File: config.mk
export PLATFORM = asap7
export DESIGN_NAME = ccff_stream_loader_flat
export DESIGN_NICKNAME = d
export VERILOG_FILES = /design/src/rtl/ccff_stream_loader_if.sv /design/src/rtl/ccff_stream_loader.sv /design/src/flat_wrapper.sv
export SDC_FILE = /design/constraint.sdc
export NUM_CORES = 1
export LEC_CHECK = 0
export BUFFER_PORTS_ARGS = -buffer_cell BUFx2_ASAP7_75t_R
export CAP_MARGIN = 20
export CORE_MARGIN = 1
export CORE_UTILIZATION = 59
export CORNER = TC
export DETAILED_ROUTE_END_ITERATION = 16
export MAX_ROUTING_LAYER = M5
export PLACE_DENSITY = 0.82
export SLEW_MARGIN = 25
export SYNTH_ARGS = -nofsm -noshare
export SYNTH_HDL_FRONTEND = slang
export SYNTH_SLANG_ARGS = --single-unit
File: constraint.sdc
# times in ps, capacitances in fF
create_clock -name prog_clk -period 414 [get_ports prog_clk]
set_input_delay 62.1 -clock prog_clk [delete_from_list [all_inputs] [get_ports prog_clk]]
set_output_delay 62.1 -clock prog_clk [all_outputs]
set_load 1 [all_outputs]
File: src/rtl/ccff_stream_loader_if.sv
`default_nettype none
// ============================================================================
// Module      : ccff_stream_loader_if
// Description : Bitstream word valid/ready channel from source to loader.
// Revision    : 1.0 - initial release
// ============================================================================
interface ccff_stream_loader_if #(
    parameter int WORD_W = 32
);
    logic              word_valid;
    logic [WORD_W-1:0] word_data;
    logic              word_ready;

    modport master (
        output word_valid,
        output word_data,
        input  word_ready
    );

    modport slave (
        input  word_valid,
        input  word_data,
        output word_ready
    );
endinterface
`default_nettype wire

File: src/rtl/ccff_stream_loader.sv
`default_nettype none
// ============================================================================
// Module      : ccff_stream_loader
// Description : Serializes bitstream words LSB-first onto a configuration
//               flip-flop chain; optional tail readback check enabled by
//               defining CCFF_VERIFY_CHECK_EN.
// Revision    : 1.0 - initial release
// ============================================================================
module ccff_stream_loader #(
    parameter int CHAIN_LEN = 54,
    parameter int WORD_W    = 32,
    parameter int CNT_W     = 16
) (
    input  logic                 prog_clk,
    input  logic                 pReset_n,
    input  logic                 start,
    input  logic                 verify,
    ccff_stream_loader_if.slave  word_if,
    output logic                 ccff_head,
    output logic                 ccff_shift_en,
    input  logic                 ccff_tail,
    output logic                 busy,
    output logic                 done,
    output logic                 verify_err
);

    localparam int                c_bl_w      = $clog2(WORD_W + 1);
    localparam logic [CNT_W-1:0]  c_last_idx  = CNT_W'(CHAIN_LEN - 1);
    localparam logic [c_bl_w-1:0] c_word_bits = c_bl_w'(WORD_W);

    typedef enum logic [1:0] {
        S_IDLE   = 2'd0,
        S_FETCH  = 2'd1,
        S_SHIFT  = 2'd2,
        S_FINISH = 2'd3
    } state_t;

    state_t              r_state;
    state_t              w_state_nxt;

    logic [WORD_W-1:0]   r_shreg;
    logic [c_bl_w-1:0]   r_bits_left;
    logic [CNT_W-1:0]    r_bits_sent;
    logic                r_head;
    logic                r_shift_en;
    logic                r_done;
    logic                r_verify;

    logic                w_word_ready;
    logic                w_pass_start;
    logic                w_load;
    logic                w_shift;
    logic                w_final;
    logic                w_word_end;
    logic [CNT_W-1:0]    w_sent_eff;
    logic [31:0]         w_remaining;
    logic [c_bl_w-1:0]   w_bits_init;

    assign w_final    = (r_bits_sent == c_last_idx);
    assign w_word_end = (r_bits_left == c_bl_w'(1));

    // A word loaded during the last shift of the previous word must count
    // that shift as already sent.
    assign w_sent_eff  = r_bits_sent + CNT_W'(r_state == S_SHIFT);
    assign w_remaining = 32'(CHAIN_LEN) - 32'(w_sent_eff);
    assign w_bits_init = (w_remaining < 32'(WORD_W)) ? c_bl_w'(w_remaining)
                                                     : c_word_bits;

    always_ff @(posedge prog_clk or negedge pReset_n) begin
        if (!pReset_n) begin
            r_state <= S_IDLE;
        end else begin
            r_state <= w_state_nxt;
        end
    end

    always_comb begin
        w_state_nxt  = r_state;
        w_word_ready = 1'b0;
        w_pass_start = 1'b0;
        w_load       = 1'b0;
        w_shift      = 1'b0;
        case (r_state)
            S_IDLE: begin
                if (start) begin
                    w_pass_start = 1'b1;
                    w_state_nxt  = S_FETCH;
                end
            end
            S_FETCH: begin
                w_word_ready = 1'b1;
                if (word_if.word_valid) begin
                    w_load      = 1'b1;
                    w_state_nxt = S_SHIFT;
                end
            end
            S_SHIFT: begin
                if (w_final) begin
                    w_state_nxt = S_FINISH;
                end else if (w_word_end) begin
                    w_word_ready = 1'b1;
                    if (word_if.word_valid) begin
                        w_load = 1'b1;
                    end else begin
                        w_state_nxt = S_FETCH;
                    end
                end else begin
                    w_shift = 1'b1;
                end
            end
            S_FINISH: begin
                w_state_nxt = S_IDLE;
            end
            default: begin
                w_state_nxt = S_IDLE;
            end
        endcase
    end

    always_ff @(posedge prog_clk or negedge pReset_n) begin
        if (!pReset_n) begin
            r_shreg     <= '0;
            r_bits_left <= '0;
            r_bits_sent <= '0;
            r_head      <= 1'b0;
            r_shift_en  <= 1'b0;
            r_done      <= 1'b0;
            r_verify    <= 1'b0;
        end else begin
            if (w_pass_start) begin
                r_verify    <= verify;
                r_bits_sent <= '0;
            end else if (r_state == S_SHIFT) begin
                r_bits_sent <= r_bits_sent + CNT_W'(1);
            end

            // Leftover bits of a partial final word are simply never shifted.
            if (w_load) begin
                r_head      <= word_if.word_data[0];
                r_shreg     <= word_if.word_data >> 1;
                r_bits_left <= w_bits_init;
            end else if (w_shift) begin
                r_head      <= r_shreg[0];
                r_shreg     <= r_shreg >> 1;
                r_bits_left <= r_bits_left - c_bl_w'(1);
            end

            r_shift_en <= (w_state_nxt == S_SHIFT);
            r_done     <= (w_state_nxt == S_FINISH);
        end
    end

`ifdef CCFF_VERIFY_CHECK_EN
    logic r_verify_err;

    // The tail carries the previously loaded bit in step with the head.
    always_ff @(posedge prog_clk or negedge pReset_n) begin
        if (!pReset_n) begin
            r_verify_err <= 1'b0;
        end else if (w_pass_start && verify) begin
            r_verify_err <= 1'b0;
        end else if (r_shift_en && r_verify && (ccff_tail != r_head)) begin
            r_verify_err <= 1'b1;
        end
    end

    assign verify_err = r_verify_err;
`else
    logic w_unused_verify;

    assign w_unused_verify = ccff_tail ^ r_verify;
    assign verify_err      = 1'b0;
`endif

    assign word_if.word_ready = w_word_ready;
    assign ccff_head          = r_head;
    assign ccff_shift_en      = r_shift_en;
    assign busy               = (r_state != S_IDLE);
    assign done               = r_done;

endmodule
`default_nettype wire

File: src/flat_wrapper.sv
// flat-port wrapper written by rule: the top's interface ports become plain ports
module ccff_stream_loader_flat 
#(
    parameter int CHAIN_LEN = 54,
    parameter int WORD_W    = 32,
    parameter int CNT_W     = 16
)
  (prog_clk, pReset_n, start, verify, ccff_head, ccff_shift_en, ccff_tail, busy, done, verify_err, word_if_word_valid, word_if_word_data, word_if_word_ready);
  ccff_stream_loader_if #(.WORD_W(WORD_W)) word_if_i ();
  input  logic prog_clk;
  input  logic pReset_n;
  input  logic start;
  input  logic verify;
  output logic ccff_head;
  output logic ccff_shift_en;
  input  logic ccff_tail;
  output logic busy;
  output logic done;
  output logic verify_err;
  input wire logic [$bits(word_if_i.word_valid)-1:0] word_if_word_valid;
  input wire logic [$bits(word_if_i.word_data)-1:0] word_if_word_data;
  output wire logic [$bits(word_if_i.word_ready)-1:0] word_if_word_ready;
  assign word_if_i.word_valid = word_if_word_valid;
  assign word_if_i.word_data = word_if_word_data;
  assign word_if_word_ready = word_if_i.word_ready;
  ccff_stream_loader #(.CHAIN_LEN(CHAIN_LEN), .WORD_W(WORD_W), .CNT_W(CNT_W)) u_core (.prog_clk(prog_clk), .pReset_n(pReset_n), .start(start), .verify(verify), .word_if(word_if_i), .ccff_head(ccff_head), .ccff_shift_en(ccff_shift_en), .ccff_tail(ccff_tail), .busy(busy), .done(done), .verify_err(verify_err));
endmodule
File: asap7_excerpts/config.mk
# From asap7/config.mk (excerpt)
# A value set with ?= is a default, which the design's own settings replace.
export DONT_USE_CELLS          = *x1p*_ASAP7* *xp*_ASAP7*
export DONT_USE_CELLS          += SDF* ICG*
export IO_PLACER_H             ?= M4
export IO_PLACER_V             ?= M5
export PLACE_DENSITY ?= 0.60
export MIN_ROUTING_LAYER       ?= M2
export MIN_CLK_ROUTING_LAYER   ?= M4
export MAX_ROUTING_LAYER       ?= M7
File: asap7_excerpts/tech.lef
# From asap7/lef/asap7_tech_1x_201209.lef (excerpt)
LAYER M2
  TYPE ROUTING ;
  DIRECTION HORIZONTAL ;
  WIDTH 0.018 ;
  PITCH 0.045 0.036 ;
END M2
LAYER M3
  TYPE ROUTING ;
  DIRECTION VERTICAL ;
  PITCH 0.036 ;
  WIDTH 0.018 ;
END M3
LAYER M4
  TYPE ROUTING ;
  DIRECTION HORIZONTAL ;
  PITCH 0.048 ;
  WIDTH 0.024 ;
END M4
LAYER M5
  TYPE ROUTING ;
  DIRECTION VERTICAL ;
  PITCH 0.048 ;
  WIDTH 0.024 ;
END M5
LAYER M6
  TYPE ROUTING ;
  DIRECTION HORIZONTAL ;
  PITCH 0.064 ;
  WIDTH 0.032 ;
END M6
LAYER M7
  TYPE ROUTING ;
  DIRECTION VERTICAL ;
  PITCH 0.064 ;
  WIDTH 0.032 ;
  TYPE ROUTING ;
  DIRECTION VERTICAL ;
END M7
# From asap7/lef/asap7sc7p5t_28_R_1x_220121a.lef (excerpt)
SITE asap7sc7p5t
  CLASS CORE ;
  SIZE 0.054 BY 0.270 ;
END asap7sc7p5t
File: asap7_excerpts/setRC.tcl
# From asap7/setRC.tcl (excerpt)
# Resistance in kohm and capacitance in fF, per um of wire. Final timing uses extracted values instead.
set_layer_rc -layer M2 -resistance 4.62311E-02 -capacitance 1.84542E-01
set_layer_rc -layer M3 -resistance 3.63251E-02 -capacitance 1.53955E-01
set_layer_rc -layer M4 -resistance 2.03083E-02 -capacitance 1.89434E-01
set_layer_rc -layer M5 -resistance 1.93005E-02 -capacitance 1.71593E-01
set_layer_rc -layer M6 -resistance 1.18619E-02 -capacitance 1.76146E-01
set_layer_rc -layer M7 -resistance 1.25311E-02 -capacitance 1.47030E-01
set_wire_rc -signal -resistance 3.23151E-02 -capacitance 1.73323E-01
set_wire_rc -clock -resistance 5.13971E-02 -capacitance 1.44549E-01
File: asap7_excerpts/cells.lib
/* Parts of the Liberty data used for synthesis and timing (excerpt, values as in the source). It
   holds, for a selection of cell families, the type with the most total area after synthesis of the
   first run. It also covers part of the worst setup path after synthesis of the first run. Some of
   that path's arcs have their delay table, with only the index points near the path's slews and
   loads. Of an arc's conditions, only those that set its delay on the path are kept. All files have
   the units and conditions of the first. Other cells, attributes and tables are omitted. */
/* asap7/lib/NLDM/asap7sc7p5t_AO_RVT_TT_nldm_211120.lib.gz */
library (asap7sc7p5t_AO_RVT_TT_nldm_211120) {
  delay_model : table_lookup;
  capacitive_load_unit (1,ff);
  leakage_power_unit : "1pW";
  time_unit : "1ps";
  voltage_unit : "1V";
  input_threshold_pct_fall : 50;
  input_threshold_pct_rise : 50;
  nom_temperature : 25;
  nom_voltage : 0.7;
  output_threshold_pct_fall : 50;
  output_threshold_pct_rise : 50;
  slew_lower_threshold_pct_fall : 10;
  slew_lower_threshold_pct_rise : 10;
  slew_upper_threshold_pct_fall : 90;
  slew_upper_threshold_pct_rise : 90;
  operating_conditions (PVT_0P7V_25C) {
    process : 1;
    temperature : 25;
    voltage : 0.7;
  }
  lu_table_template (delay_template_7x7_x1) {
    variable_1 : input_net_transition;
    variable_2 : total_output_net_capacitance;
  }
  cell (AO221x2_ASAP7_75t_R) {
    area : 0.16038;
    pin (Y) {
      direction : output;
      function : "(A1 * A2) + (B1 * B2) + (C)";
      timing () {
        related_pin : "B1";
        timing_sense : positive_unate;
        timing_type : combinational;
        when : "(A1 * !A2 * B2 * !C)";
        cell_rise (delay_template_7x7_x1) {
          index_1 ("20, 40, 80");
          index_2 ("1.44, 2.88");
          values ( \
            "32.763, 36.996", \
            "39.0174, 43.2455", \
            "48.6097, 53.001" \
          );
        }
      }
    }
    pin (A1) {
      direction : input;
      capacitance : 0.47135;
    }
    pin (A2) {
      direction : input;
      capacitance : 0.437134;
    }
    pin (B1) {
      direction : input;
      capacitance : 0.517559;
    }
    pin (B2) {
      direction : input;
      capacitance : 0.484716;
    }
    pin (C) {
      direction : input;
      capacitance : 0.481283;
    }
  }
  cell (AOI211x1_ASAP7_75t_R) {
    area : 0.17496;
    pin (Y) {
      direction : output;
      function : "(!A1 * !B * !C) + (!A2 * !B * !C)";
      timing () {
        related_pin : "A2";
        timing_sense : negative_unate;
        timing_type : combinational;
        cell_rise (delay_template_7x7_x1) {
          index_1 ("10, 20, 40");
          index_2 ("0.72, 1.44, 2.88");
          values ( \
            "14.4455, 18.7541, 27.1934", \
            "16.4811, 20.8567, 29.3555", \
            "19.1619, 24.1677, 33.2664" \
          );
        }
      }
    }
    pin (A1) {
      direction : input;
      capacitance : 0.821352;
    }
    pin (A2) {
      direction : input;
      capacitance : 0.905058;
    }
    pin (B) {
      direction : input;
      capacitance : 0.880672;
    }
    pin (C) {
      direction : input;
      capacitance : 0.96419;
    }
  }
  cell (AOI21x1_ASAP7_75t_R) {
    area : 0.11664;
    leakage_power () {
      value : 126.959;
    }
    pin (Y) {
      direction : output;
      function : "(!A1 * !B) + (!A2 * !B)";
    }
    pin (A1) {
      direction : input;
      capacitance : 1.11252;
    }
    pin (A2) {
      direction : input;
      capacitance : 0.963289;
    }
    pin (B) {
      direction : input;
      capacitance : 1.13437;
    }
  }
}
/* asap7/lib/NLDM/asap7sc7p5t_INVBUF_RVT_TT_nldm_220122.lib.gz */
library (asap7sc7p5t_INVBUF_RVT_TT_nldm_211120) {
  lu_table_template (delay_template_7x7_x1) {
    variable_1 : input_net_transition;
    variable_2 : total_output_net_capacitance;
  }
  cell (BUFx6f_ASAP7_75t_R) {
    area : 0.1458;
    pin (Y) {
      direction : output;
      function : "A";
      timing () {
        related_pin : "A";
        timing_sense : positive_unate;
        timing_type : combinational;
        cell_fall (delay_template_7x7_x1) {
          index_1 ("20, 40");
          index_2 ("2.88, 5.76, 11.52, 23.04");
          values ( \
            "21.2604, 23.4789, 27.2467, 33.9522", \
            "27.2737, 29.6023, 33.501, 40.2615" \
          );
        }
      }
    }
    pin (A) {
      direction : input;
      capacitance : 1.20287;
    }
  }
}
/* asap7/lib/NLDM/asap7sc7p5t_OA_RVT_TT_nldm_211120.lib.gz */
library (asap7sc7p5t_OA_RVT_TT_nldm_211120) {
  cell (OA211x2_ASAP7_75t_R) {
    area : 0.11664;
    leakage_power () {
      value : 158.446;
    }
    pin (Y) {
      direction : output;
      function : "(A1 * B * C) + (A2 * B * C)";
    }
    pin (A1) {
      direction : input;
      capacitance : 0.488092;
    }
    pin (A2) {
      direction : input;
      capacitance : 0.516908;
    }
    pin (B) {
      direction : input;
      capacitance : 0.393812;
    }
    pin (C) {
      direction : input;
      capacitance : 0.404454;
    }
  }
}
/* asap7/lib/NLDM/asap7sc7p5t_SEQ_RVT_TT_nldm_220123.lib */
library (asap7sc7p5t_SEQ_RVT_TT_nldm_220123) {
  lu_table_template (delay_template_7x7) {
    variable_1 : input_net_transition;
    variable_2 : total_output_net_capacitance;
  }
  cell (DFFASRHQNx1_ASAP7_75t_R) {
    area : 0.37908;
    leakage_power () {
      value : 288.555;
    }
    pin (QN) {
      direction : output;
      function : "IQN";
      timing () {
        related_pin : "CLK";
        timing_sense : non_unate;
        timing_type : rising_edge;
        cell_fall (delay_template_7x7) {
          index_1 ("5, 10");
          index_2 ("0.72, 1.44");
          values ( \
            "52.3163, 58.133", \
            "54.0278, 59.8579" \
          );
        }
      }
    }
    pin (CLK) {
      direction : input;
      capacitance : 0.462899;
    }
    pin (D) {
      direction : input;
      capacitance : 0.561679;
    }
    pin (RESETN) {
      direction : input;
      capacitance : 0.73979;
    }
    pin (SETN) {
      direction : input;
      capacitance : 1.07945;
    }
    ff (IQN,IQNN) {
      clear : "!SETN";
      clocked_on : "CLK";
      next_state : "!D";
      preset : "!RESETN";
    }
  }
}
/* asap7/lib/NLDM/asap7sc7p5t_SIMPLE_RVT_TT_nldm_211120.lib.gz */
library (asap7sc7p5t_SIMPLE_RVT_TT_nldm_211120) {
  lu_table_template (delay_template_7x7_x1) {
    variable_1 : input_net_transition;
    variable_2 : total_output_net_capacitance;
  }
  cell (AND5x2_ASAP7_75t_R) {
    area : 0.2916;
    pin (Y) {
      direction : output;
      function : "(A * B * C * D * E)";
      timing () {
        related_pin : "E";
        timing_sense : positive_unate;
        timing_type : combinational;
        cell_rise (delay_template_7x7_x1) {
          index_1 ("20, 40");
          index_2 ("5.76, 11.52");
          values ( \
            "52.7088, 65.8344", \
            "55.7327, 68.8504" \
          );
        }
      }
    }
    pin (A) {
      direction : input;
      capacitance : 0.997415;
    }
    pin (B) {
      direction : input;
      capacitance : 0.948971;
    }
    pin (C) {
      direction : input;
      capacitance : 0.977818;
    }
    pin (D) {
      direction : input;
      capacitance : 0.947618;
    }
    pin (E) {
      direction : input;
      capacitance : 0.934934;
    }
  }
  cell (OR3x1_ASAP7_75t_R) {
    area : 0.08748;
    leakage_power () {
      value : 98.7865;
    }
    pin (Y) {
      direction : output;
      function : "(A) + (B) + (C)";
      timing () {
        related_pin : "B";
        timing_sense : positive_unate;
        timing_type : combinational;
        cell_fall (delay_template_7x7_x1) {
          index_1 ("10, 20, 40");
          index_2 ("1.44, 2.88, 5.76");
          values ( \
            "32.1562, 38.094, 48.3869", \
            "34.5532, 40.4876, 50.7821", \
            "39.0772, 45.0603, 55.3883" \
          );
        }
      }
    }
    pin (A) {
      direction : input;
      capacitance : 0.591509;
    }
    pin (B) {
      direction : input;
      capacitance : 0.553062;
    }
    pin (C) {
      direction : input;
      capacitance : 0.553348;
    }
  }
  cell (OR5x1_ASAP7_75t_R) {
    area : 0.11664;
    pin (Y) {
      direction : output;
      function : "(A) + (B) + (C) + (D) + (E)";
      timing () {
        related_pin : "E";
        timing_sense : positive_unate;
        timing_type : combinational;
        cell_fall (delay_template_7x7_x1) {
          index_1 ("10, 20, 40");
          index_2 ("1.44, 2.88, 5.76");
          values ( \
            "51.051, 58.3369, 70.1981", \
            "52.9409, 60.2208, 72.0801", \
            "56.1852, 63.4548, 75.3126" \
          );
        }
      }
    }
    pin (A) {
      direction : input;
      capacitance : 0.516661;
    }
    pin (B) {
      direction : input;
      capacitance : 0.469667;
    }
    pin (C) {
      direction : input;
      capacitance : 0.468006;
    }
    pin (D) {
      direction : input;
      capacitance : 0.468636;
    }
    pin (E) {
      direction : input;
      capacitance : 0.505944;
    }
  }
}
== Cells and area after synthesis of the first run, for the excerpt's cell types ==
Cells by type
  DFFASRHQNx1: count 58, area 21.987 um2
  AOI21x1: count 35, area 4.082 um2
  OA211x2: count 33, area 3.849 um2
  OR3x1: count 42, area 3.674 um2
  OR5x1: count 6, area 0.700 um2
  BUFx6f: count 3, area 0.437 um2
  AOI211x1: count 2, area 0.350 um2
  AND5x2: count 1, area 0.292 um2
  AO221x2: count 1, area 0.160 um2
  types not in the excerpt (27): count 204, area 17.175 um2
  total: count 385, area 52.707 um2

== Cell delays on the worst setup path before layout of the first run ==
No wires, ideal clock.
Start of the path
  path kind: reg-to-reg
  clock arrival at the launching flip-flop: 0.0 ps
Arcs
  DFFASRHQNx1: pins CLK->QN, edge in and out rise->fall, input slew 0.0 ps, load 1.20 fF, arc delay 54.5 ps, arrival at the output 54.5 ps
  BUFx6f: pins A->Y, edge in and out fall->fall, input slew 25.6 ps, load 5.42 fF, arc delay 24.9 ps, arrival at the output 79.4 ps
  OR3x1: pins B->Y, edge in and out fall->fall, input slew 11.3 ps, load 2.05 fF, arc delay 35.0 ps, arrival at the output 114.4 ps
  OR5x1: pins E->Y, edge in and out fall->fall, input slew 21.2 ps, load 2.61 fF, arc delay 59.0 ps, arrival at the output 173.4 ps
  BUFx6f: pins A->Y, edge in and out fall->fall, input slew 29.8 ps, load 6.67 fF, arc delay 27.1 ps, arrival at the output 200.5 ps
  OR4x1: pins B->Y, edge in and out fall->fall, input slew 12.8 ps, load 0.91 fF, arc delay 37.0 ps, arrival at the output 237.5 ps
  AOI211x1: pins A2->Y, edge in and out fall->rise, input slew 15.8 ps, load 1.92 fF, arc delay 22.8 ps, arrival at the output 260.3 ps
  AND5x2: pins E->Y, edge in and out rise->rise, input slew 34.0 ps, load 3.08 fF, arc delay 48.7 ps, arrival at the output 309.0 ps
  AO221x2: pins B1->Y, edge in and out rise->rise, input slew 24.0 ps, load 0.56 fF, arc delay 31.4 ps, arrival at the output 340.5 ps
End of the path
  arrival: 340.5 ps
  data required time: 393.4 ps
  path slack: 52.9 ps

==> flow_summary_export.csv, run 1 <==
group,metric,value,unit
status,run_status,"completed",
logic_synthesis,synth_area_leaders,"DFFASRHQNx1, AOI21x1, OA211x2",
route,drc,0,
worst_setup_path,worst_path_largest_cell_delay,89,ps
sta,slew_viol_final,0,
min_path,hp-start,"word_if_word_data[31]",
layout,seq_area,21.99,um2
layout,n_antenna_cell,0,
clock_tree,cts_buffers,9,
worst_setup_path,reg2reg_depth,7,
logic_synthesis,yosysTopAreaCell,"DFFASRHQNx1",
power,leakage,44.32,nW
layout,fin_nets,519,
route,drt-pass1-iter-count,4,
global_routing,groute.usage.overall,11.83,%
layout,final_common_cell,"INVx1",
route,wl_per_cell,1.736,um
clock_tree,path_clk_slew,31,ps
worst_setup_path,reg2reg_from,"u_core.r_bits_sent[5]$_DFFE_PN0P_",
worst_setup_path,critPathTopFamily,"simple AND/OR/NAND/NOR gates",
floorplan,die-width,11.45,um
sta,fin_hold_ws,16.24,ps
layout,drive_gt1_share,30.04,%
placed_design,hpwl,678.2,um
logic_synthesis,async_reset_ff_share,100.0,%
worst_setup_path,crit_path_max_fanout,33,
sta,setup_tns,0,ps
logic_synthesis,seq_area_frac_synth,41.72,%
sta,max_freq,2534,MHz
floorplan,start_util,61.11,%
layout,fillers,420,
route,routed_wl,962,um
logic_synthesis,ys_types,36,
clock_tree,root_buffer,"BUFx2",
clock_tree,post-cts-setup-buffers,0,
logic_synthesis,synthesis.area,52.71,um2
layout,multiInputGateArea,25.72,um2
layout,area_growth,15.68,%
sta,skew,6.416,ps
sta,tightest_slew,161.6,ps
worst_setup_path,cp_cell_sequence,"INVx1, AND5x1, AOI211x1, BUFx3, OR3x1, OA211x2, AOI21x1",
route,antenna_left,0,
route,vias_per_cell,7.049,
placed_design,gp_congestion,0.5560,
route,drtIter0Drc,159,
worst_setup_path,worst_setup_path_end_kind,"flip-flop",
route,route.m4.wl,96,um
worst_setup_path,r2r-end,"u_core.r_shreg[7]$_DFFE_PN0P_",
sta,hold_viol,0,
global_routing,grt_start_max_net_pins,39,
placed_design,dp_cells,538,
clock_tree,cts_buffer_depth,2,
clock_tree,cts_resized,0,
clock_tree,htree_levels,3,
logic_synthesis,syn_inst,385,
clock_tree,worstSkewPairLatency,63,ps
clock_tree,clkSinkCount,58,
layout,final_util,70.69,%
min_path,min_path_type,"in -> reg",
route,vias,3905,
logic_synthesis,syn_area_per_cell,0.1369,um2
sta,rsz0062_at_grt,"false",
worst_setup_path,startpoint_type,"flip-flop",
floorplan,rows,34,
global_routing,overflow,0,
global_routing,first_global_vias,3615,
worst_setup_path,slowest_stage,"DFFASRHQNx1",
logic_synthesis,synth_flop_cell,"DFFASRHQNx1",
route,wl_m3,487,um
floorplan,dieHeight,11.45,um
clock_tree,cts_tree,"built",
floorplan,core,86.26,um2
power,finalPower,0.8104,mW
layout,instances_no_fill,554,
logic_synthesis,ys_ff_latch,58,
floorplan,die_area,131.1,um2
layout,final_cell_mix,"INVx1, DFFASRHQNx1, TIEHIx1",
min_path,hold_depth,2,
worst_setup_path,critPathKind,"reg -> reg",
worst_setup_path,cp_data_required_time,455,ps
power,p_per_area,13290,nW/um2
logic_synthesis,yosysWarnings,1,
worst_setup_path,reg2reg_slack,19,ps
sta,relSlewSlack,49.49,%
worst_setup_path,path_buf_inv,2,
floorplan,ios,44,
placed_design,portBuffers,40,
clock_tree,cts_hold_buffers,0,
sta,finalCriticalPeriod,394.6,ps
worst_setup_path,arrival,435,ps
min_path,min_to,"u_core.r_shreg[30]$_DFFE_PN0P_",
logic_synthesis,yosysTopAreaCellShare,41.72,%
run,drv_cap,0,
route,wl_m2,339,um
sta,timing.final.crit_share,95.32,%
power,ir_drop,4.385,mV
sta,setup_viol,0,
global_routing,grt_pass1_wl,1611,um
-- layer usage --
metal / vias to the layer above / part of all wire (%) / GRT usage, %
M1: 1482 / - / -
M2: 2118 / 35 / 20.61
M5: 0 / 4.0 / 3.483
M7: - / 0 / -
M6: 0 / 0 / -
M4: 38 / 10 / 1.924
M3: 267 / 51 / 18.42
-- flip-flops by register name (all words and copies together) (netlist names) --
name and flops:
u_core.ccff_shift_en 1, u_core.r_bits_sent 16, u_core.r_bits_left 6, u_core.done 1, u_core.r_state 2, u_core.r_shreg 31
u_core.ccff_head 1
-- worst max-delay path by stage --
stage,startpoint,to,slack (ps),cells past startpoint
finish,u_core.r_bits_sent[5]$_DFFE_PN0P_,u_core.r_shreg[7]$_DFFE_PN0P_,19,7
detailed placement,u_core.r_bits_sent[5]$_DFFE_PN0P_,u_core.r_bits_left[3]$_DFFE_PN0P_,28,7
global placement,u_core.r_bits_sent[5]$_DFFE_PN0P_,u_core.r_bits_left[3]$_DFFE_PN0P_,32,7
global route,u_core.r_bits_sent[5]$_DFFE_PN0P_,u_core.r_shreg[7]$_DFFE_PN0P_,5,7
CTS,u_core.r_bits_sent[5]$_DFFE_PN0P_,word_if_word_ready,21,6
floorplan,u_core.r_bits_sent[1]$_DFFE_PN0P_,u_core.r_bits_left[0]$_DFFE_PN0P_,53,8
-- power breakdown --
group	internal [mW]	leakage, nW	switching [mW]
sequential	0.232	10.0	0.0443
clock	0.0683	2.15	0.0619
combinational	0.197	32.1	0.207
total	0.497	44.3	0.313
-- metrics by stage --
stage / area, um2 / worst slack [ps]
final: 60.97 / 19.38
after global routing: 60.97 / 5.082
after CTS: 60.97 / 21.02
after detailed placement: 59.21 / 28.10
after global placement: 59.21 / 31.66
after floorplan: 55.20 / 52.91
-- logic make-up (layout without fill, tap and decap cells) --
group | count (synthesis) | count (layout) | synth area share [%]
and+or+nand+nor | 112 | 112 | 20.33
other | 2 | 59 | 0.1660
AOI/OAI and AO/OA | 117 | 117 | 26.03
DFF | 58 | 58 | 41.72
xor gates and xnor gates | 8 | 8 | 2.434
buffers and inverters | 88 | 132 | 9.322
-- worst register-to-register path, stage by stage, from the launching register on --
cell,delay [ps]
DFFASRHQNx1,89
INVx1,38
AND5x1,58
AOI211x1,38
BUFx3,52
OR3x1,47
OA211x2,37
AOI21x1,15
-- final cells by class --
| class | instances | share of cell area [%] |
|---|---|---|
| tie cells | 59 | 4.232 |
| clock buffers | 14 | 2.606 |
| multi-input cells | 237 | 42.18 |
| clock inverters | 2 | 0.2869 |
| repair buffers | 56 | 7.078 |
| flip-flops and latches | 58 | 36.06 |
| well taps | 68 | 3.252 |
| inverters | 60 | 4.304 |
-- synthesized netlist by cell type (2+ instances only) --
library cell	number
OR5x1	6
AO21x1	21
OR4x1	6
BUFx3	2
AND4x1	5
XOR2x2	4
OR3x1	42
OAI22x1	3
AND3x1	16
NOR2x1	6
AND2x2	9
NAND2x1	8
NAND3x1	3
AND5x1	3
OA31x2	2
AOI21x1	35
OA21x2	11
OAI21x1	4
AOI211x1	2
OA211x2	33
XNOR2x2	4
INVx1	60
BUFx2	23
DFFASRHQNx1	58
OR2x2	6
BUFx6f	3
(Power assumes the default switching activity.)
==> inputs of run 2 (changes only) <==
--- a/config.mk
+++ b/config.mk
@@ -11,6 +11,7 @@
 export CORE_UTILIZATION = 59
 export CORNER = TC
 export DETAILED_ROUTE_END_ITERATION = 16
+export GPL_TIMING_DRIVEN = 0
 export MAX_ROUTING_LAYER = M5
 export PLACE_DENSITY = 0.82
 export SLEW_MARGIN = 25
==> flow_summary_export.csv, run 2 (synthesized netlist as in run 1, its figures left out) <==
group,metric,value,unit
power,ir_drop,3.967,mV
layout,fillers,469,
floorplan,ios,44,
route,drc,0,
placed_design,pre_cts_slack,19.73,ps
route,routed_wl,977,um
worst_setup_path,crit_path_max_fanout,10,
placed_design,dp_cells,552,
layout,fin_area,62.58,um2
worst_setup_path,critPathKind,"reg -> reg",
layout,largest_reg_flops,31,
clock_tree,root_buffer,"BUFx2",
clock_tree,worstSkewPairLatency,63,ps
worst_setup_path,worst_setup_path_end_kind,"flip-flop",
global_routing,m4_usage,2.344,%
global_routing,first_global_vias,3648,
clock_tree,cts_resized,0,
clock_tree,htree_levels,3,
layout,drive_gt1_share,32.41,%
layout,area_growth,18.73,%
layout,final_cell_mix,"BUFx2, INVx1, DFFASRHQNx1, TIEHIx1, OR3x1",
layout,top_regs,"u_core.r_shreg x31, u_core.r_bits_sent x16, u_core.r_bits_left x6",
run,drv_cap,0,
sta,rsz0062_at_grt,"false",
power,finalPower,0.8184,mW
sta,setup_viol,0,
floorplan,start_util,61.11,%
power,p_per_area,13080,nW/um2
sta,hold_viol,0,
sta,timing.final.crit_share,95.10,%
clock_tree,cts_buffers,9,
worst_setup_path,startpoint_type,"flip-flop",
layout,final_util,72.55,%
worst_setup_path,cp_data_required_time,456,ps
global_routing,grt_pass1_wl,1673,um
worst_setup_path,reg2reg_from,"u_core.r_bits_sent[6]$_DFFE_PN0P_",
clock_tree,clkSinkCount,58,
global_routing,grt_start_max_net_pins,24,
sta,skew,6.376,ps
sta,worst_slack,20.28,ps
worst_setup_path,r2r-end,"u_core.r_shreg[11]$_DFFE_PN0P_",
route,antenna_left,0,
route,vias,4006,
floorplan,dieHeight,11.45,um
layout,instances_no_fill,571,
route,wl_per_cell,1.711,um
worst_setup_path,reg2reg_depth,9,
global_routing,grt_use_m3,18.26,%
floorplan,rows,34,
global_routing,overflow,0,
layout,n_antenna_cell,0,
sta,relSlewSlack,69.87,%
route,vias_per_cell,7.016,
clock_tree,cts_buffer_depth,2,
worst_setup_path,arrival,435,ps
worst_setup_path,critPathCapture,"u_core.r_shreg[11]$_DFFE_PN0P_",
clock_tree,cts_tree,"built",
floorplan,die-width,11.45,um
route,drt-pass1-iter-count,2,
layout,top_register,"u_core.r_shreg",
min_path,min_path_type,"in -> async",
layout,final_common_cell,"BUFx2",
global_routing,groute.usage.overall,12.29,%
placed_design,gp_congestion,0.5631,
worst_setup_path,reg2reg_slack,20,ps
clock_tree,path_clk_slew,32,ps
worst_setup_path,crit_start,"u_core.r_bits_sent[6]$_DFFE_PN0P_",
sta,max_freq,2540,MHz
power,leakage,46.92,nW
sta,setup_tns,0,ps
global_routing,busiest_layer,"M2",
placed_design,hpwl,725.7,um
status,run_status,"completed",
global_routing,m2_usage,22.37,%
placed_design,portBuffers,40,
floorplan,die_area,131.1,um2
sta,slew_viol_final,0,
sta,fin_hold_ws,4.348,ps
sta,tightest_slew,96.41,ps
sta,finalCriticalPeriod,393.7,ps
layout,fin_nets,536,
floorplan,core,86.26,um2
placed_design,post_dp_cell_area,60.62,um2
route,drtIter0Drc,130,
-- run 2: layout make-up --
class                           instances  area [um2]  share of cell area (%)
Buffer                                 28       2.289                   3.658
Clock buffer                           14       1.516                   2.423
Clock inverter                          2      0.1750                  0.2796
Inverter                               60       2.624                   4.194
Multi-Input combinational cell        237       25.72                   41.10
Sequential cell                        58       21.99                   35.14
Tap cell                               68       1.983                   3.169
Tie cell                               59       2.581                   4.124
Timing Repair Buffer                   45       3.703                   5.918
-- run 2: power by group --
group | internal (mW) | switching (mW) | leakage (nW)
clock network | 0.0647 | 0.0635 | 2.05
registers | 0.232 | 0.0408 | 10.0
logic | 0.205 | 0.213 | 34.8
total | 0.501 | 0.317 | 46.9
-- run 2: critical path, cell delays in order (launching register included) --
cell         delay, ps
DFFASRHQNx1         84
AND4x1              39
AND5x1              54
AOI21x1             19
AOI21x1             31
INVx1               18
BUFx2               33
BUFx3               34
OA211x2             44
AOI21x1             14
-- run 2: how the worst min path moves through the flow --
stage / end / cells past startpoint
4_1_cts: u_core.r_bits_sent[6]$_DFFE_PN0P_ / 1
3_5_place_dp: u_core.r_shreg[3]$_DFFE_PN0P_ / 1
3_3_place_gp: u_core.r_shreg[3]$_DFFE_PN0P_ / 1
5_1_grt: u_core.r_bits_sent[6]$_DFFE_PN0P_ / 1
2_1_floorplan: u_core.ccff_head$_DFFE_PN0P_ / 0
6_report: u_core.r_bits_sent[6]$_DFFE_PN0P_ / 1
-- run 2: metal layers --
layer / share of wire (%) / wire, um
M2: 38 / 371
M3: 49 / 477
M4: 9.3 / 91
M5: 3.7 / 36
M6: 0 / 0
M7: 0 / 0
-- run 2: timing repair --
action                                  in CTS  in global routing
endpoints found under the setup margin       0                  1
setup buffers                                0                  3
hold buffers                                 0                  0
==> inputs of run 3 (changes only) <==
--- a/config.mk
+++ b/config.mk
@@ -7,13 +7,15 @@
 export LEC_CHECK = 0
 export BUFFER_PORTS_ARGS = -buffer_cell BUFx2_ASAP7_75t_R
 export CAP_MARGIN = 20
+export CELL_PAD_IN_SITES_DETAIL_PLACEMENT = 0
+export CELL_PAD_IN_SITES_GLOBAL_PLACEMENT = 2
 export CORE_MARGIN = 1
-export CORE_UTILIZATION = 59
+export CORE_UTILIZATION = 36
 export CORNER = TC
 export DETAILED_ROUTE_END_ITERATION = 16
 export GPL_TIMING_DRIVEN = 0
 export MAX_ROUTING_LAYER = M5
-export PLACE_DENSITY = 0.82
+export PLACE_DENSITY = 0.78
 export SLEW_MARGIN = 25
 export SYNTH_ARGS = -nofsm -noshare
 export SYNTH_HDL_FRONTEND = slang
==> constraint.sdc (replaced) <==
# times in ps, capacitances in fF
create_clock -name prog_clk -period 350 [get_ports prog_clk]
set_input_delay 52.5 -clock prog_clk [delete_from_list [all_inputs] [get_ports prog_clk]]
set_output_delay 52.5 -clock prog_clk [all_outputs]
set_load 1 [all_outputs]
==> flow_summary_export.csv, run 3 (synthesized netlist as in run 1, its figures left out) <==
group,metric,value,unit
power,p_per_area,15140,nW/um2
sta,slew_viol_final,0,
layout,fin_nets,560,
power,ir_drop,3.535,mV
layout,n_antenna_cell,0,
placed_design,pre_cts_slack,-37.84,ps
route,drc,0,
worst_setup_path,cp_data_required_time,395,ps
layout,fillers,821,
sta,max_freq,2824,MHz
worst_setup_path,arrival,400,ps
worst_setup_path,reg2reg_from,"u_core.r_bits_sent[3]$_DFFE_PN0P_",
global_routing,first_global_vias,3796,
layout,drive_gt1_share,36.62,%
placed_design,dp_cells,570,
global_routing,overflow,0,
clock_tree,cts_buffers,9,
layout,area_growth,24.51,%
sta,setup_viol,2,
min_path,hold_depth,2,
floorplan,start_util,36.84,%
floorplan,core,143.1,um2
route,vias,4085,
sta,hold_viol,0,
route,antenna_left,0,
placed_design,hpwl,757.2,um
route,drt-pass1-iter-count,4,
clock_tree,root_buffer,"BUFx4",
floorplan,ios,44,
sta,worst_slack,-4.082,ps
clock_tree,worstSkewPairLatency,63,ps
layout,largest_reg_flops,31,
sta,tightest_slew,193.0,ps
floorplan,dieHeight,14.10,um
power,leakage,52.54,nW
min_path,hp-start,"word_if_word_data[31]",
sta,setup_tns,-7.024,ps
sta,relSlewSlack,39.68,%
route,drtIter0Drc,92,
placed_design,gp_congestion,0.5613,
layout,top_regs,"u_core.r_shreg x31, u_core.r_bits_sent x16, u_core.r_bits_left x6",
clock_tree,cts_hold_buffers,0,
placed_design,portBuffers,40,
sta,timing.final.crit_share,101.2,%
clock_tree,cts_tree,"built",
min_path,min_to,"u_core.r_shreg[30]$_DFFE_PN0P_",
worst_setup_path,startpoint_type,"flip-flop",
sta,rsz0062_at_grt,"true",
route,routed_wl,1130,um
layout,top_register,"u_core.r_shreg",
layout,instances_no_fill,615,
status,run_status,"finished with violations",
layout,final_cell_mix,"DFFASRHQNx1, TIEHIx1, INVx1, BUFx2, OR3x1",
worst_setup_path,reg2reg_depth,7,
clock_tree,htree_levels,3,
global_routing,grt_pass1_wl,1808,um
floorplan,die-width,14.10,um
route,vias_per_cell,6.642,
sta,skew,3.581,ps
floorplan,rows,44,
worst_setup_path,r2r-end,"u_core.r_bits_left[0]$_DFFE_PN0P_",
min_path,min_path_type,"in -> reg",
worst_setup_path,critPathKind,"reg -> reg",
worst_setup_path,crit_path_max_fanout,5,
global_routing,grt_start_max_net_pins,59,
worst_setup_path,worst_setup_path_end_kind,"flip-flop",
floorplan,die_area,198.8,um2
clock_tree,clkSinkCount,58,
worst_setup_path,reg2reg_slack,-4,ps
clock_tree,cts_buffer_depth,2,
global_routing,groute.usage.overall,9.326,%
run,drv_cap,0,
route,wl_per_cell,1.837,um
clock_tree,path_clk_slew,21,ps
status,violations,"setup timing",
sta,finalCriticalPeriod,354.1,ps
run 3: worst max path at each step:
| stage | start | to | slack [ps] |
|---|---|---|---|
| finish | u_core.r_bits_sent[3]$_DFFE_PN0P_ | u_core.r_bits_left[0]$_DFFE_PN0P_ | -4 |
| global route | u_core.r_bits_sent[3]$_DFFE_PN0P_ | u_core.r_bits_left[0]$_DFFE_PN0P_ | -13 |
| CTS | u_core.r_bits_sent[3]$_DFFE_PN0P_ | u_core.r_bits_left[0]$_DFFE_PN0P_ | -5 |
| detailed placement | u_core.r_bits_sent[6]$_DFFE_PN0P_ | u_core.r_shreg[11]$_DFFE_PN0P_ | -38 |
| global placement | u_core.r_bits_sent[6]$_DFFE_PN0P_ | u_core.r_shreg[11]$_DFFE_PN0P_ | -38 |
| floorplan | u_core.r_bits_sent[3]$_DFFE_PN0P_ | u_core.r_bits_left[0]$_DFFE_PN0P_ | -8 |
run 3: stage by stage:
stage	hold slack, ps	total power, mW	utilization, %	area [um2]
2_1_floorplan	31.34	0.7541	-	55.30
3_3_place_gp	56.43	0.8246	42.49	60.78
3_5_place_dp	57.06	0.8273	42.50	60.80
4_1_cts	5.205	0.9919	45.45	65.03
5_1_grt	3.242	1.036	45.87	65.62
6_report	7.597	0.9934	45.87	65.62
run 3: critical path, cell delays in order, from the launching register on:
cell and delay, ps:
DFFASRHQNx1 62, BUFx6f 24, OR3x1 30, OR5x1 52, OR5x1 56, XNOR2x2 35
AND5x2 47, AO221x2 31
run 3: layout make-up:
type	instances	area, um2	share of cell area [%]
Clock inverter	4	0.3062	0.4666
Clock buffer	12	1.268	1.933
Buffer	28	2.508	3.821
Tie cell	59	2.581	3.932
Sequential cell	58	21.99	33.50
Inverter	60	2.683	4.088
Multi-Input combinational cell	237	26.07	39.72
Tap cell	88	2.566	3.910
Timing Repair Buffer	69	5.657	8.620
run 3: routing by layer:
layer  routed length [um]  global-route usage (%)
M6                      0                       -
M7                      0                       -
M2                    490                   17.65
M3                    510                   12.99
M4                     85                   1.740
M5                     43                   2.851
run 3: where the power goes:
part	switching (mW)	internal, mW
clock	0.0766	0.0682
combinational	0.264	0.265
sequential	0.0451	0.275
run 3: what timing repair did:
action	4_1_cts	5_1_grt
pin swaps	10	6
setup endpoints to repair	38	21
setup buffers	24	5
resized for setup	8	4
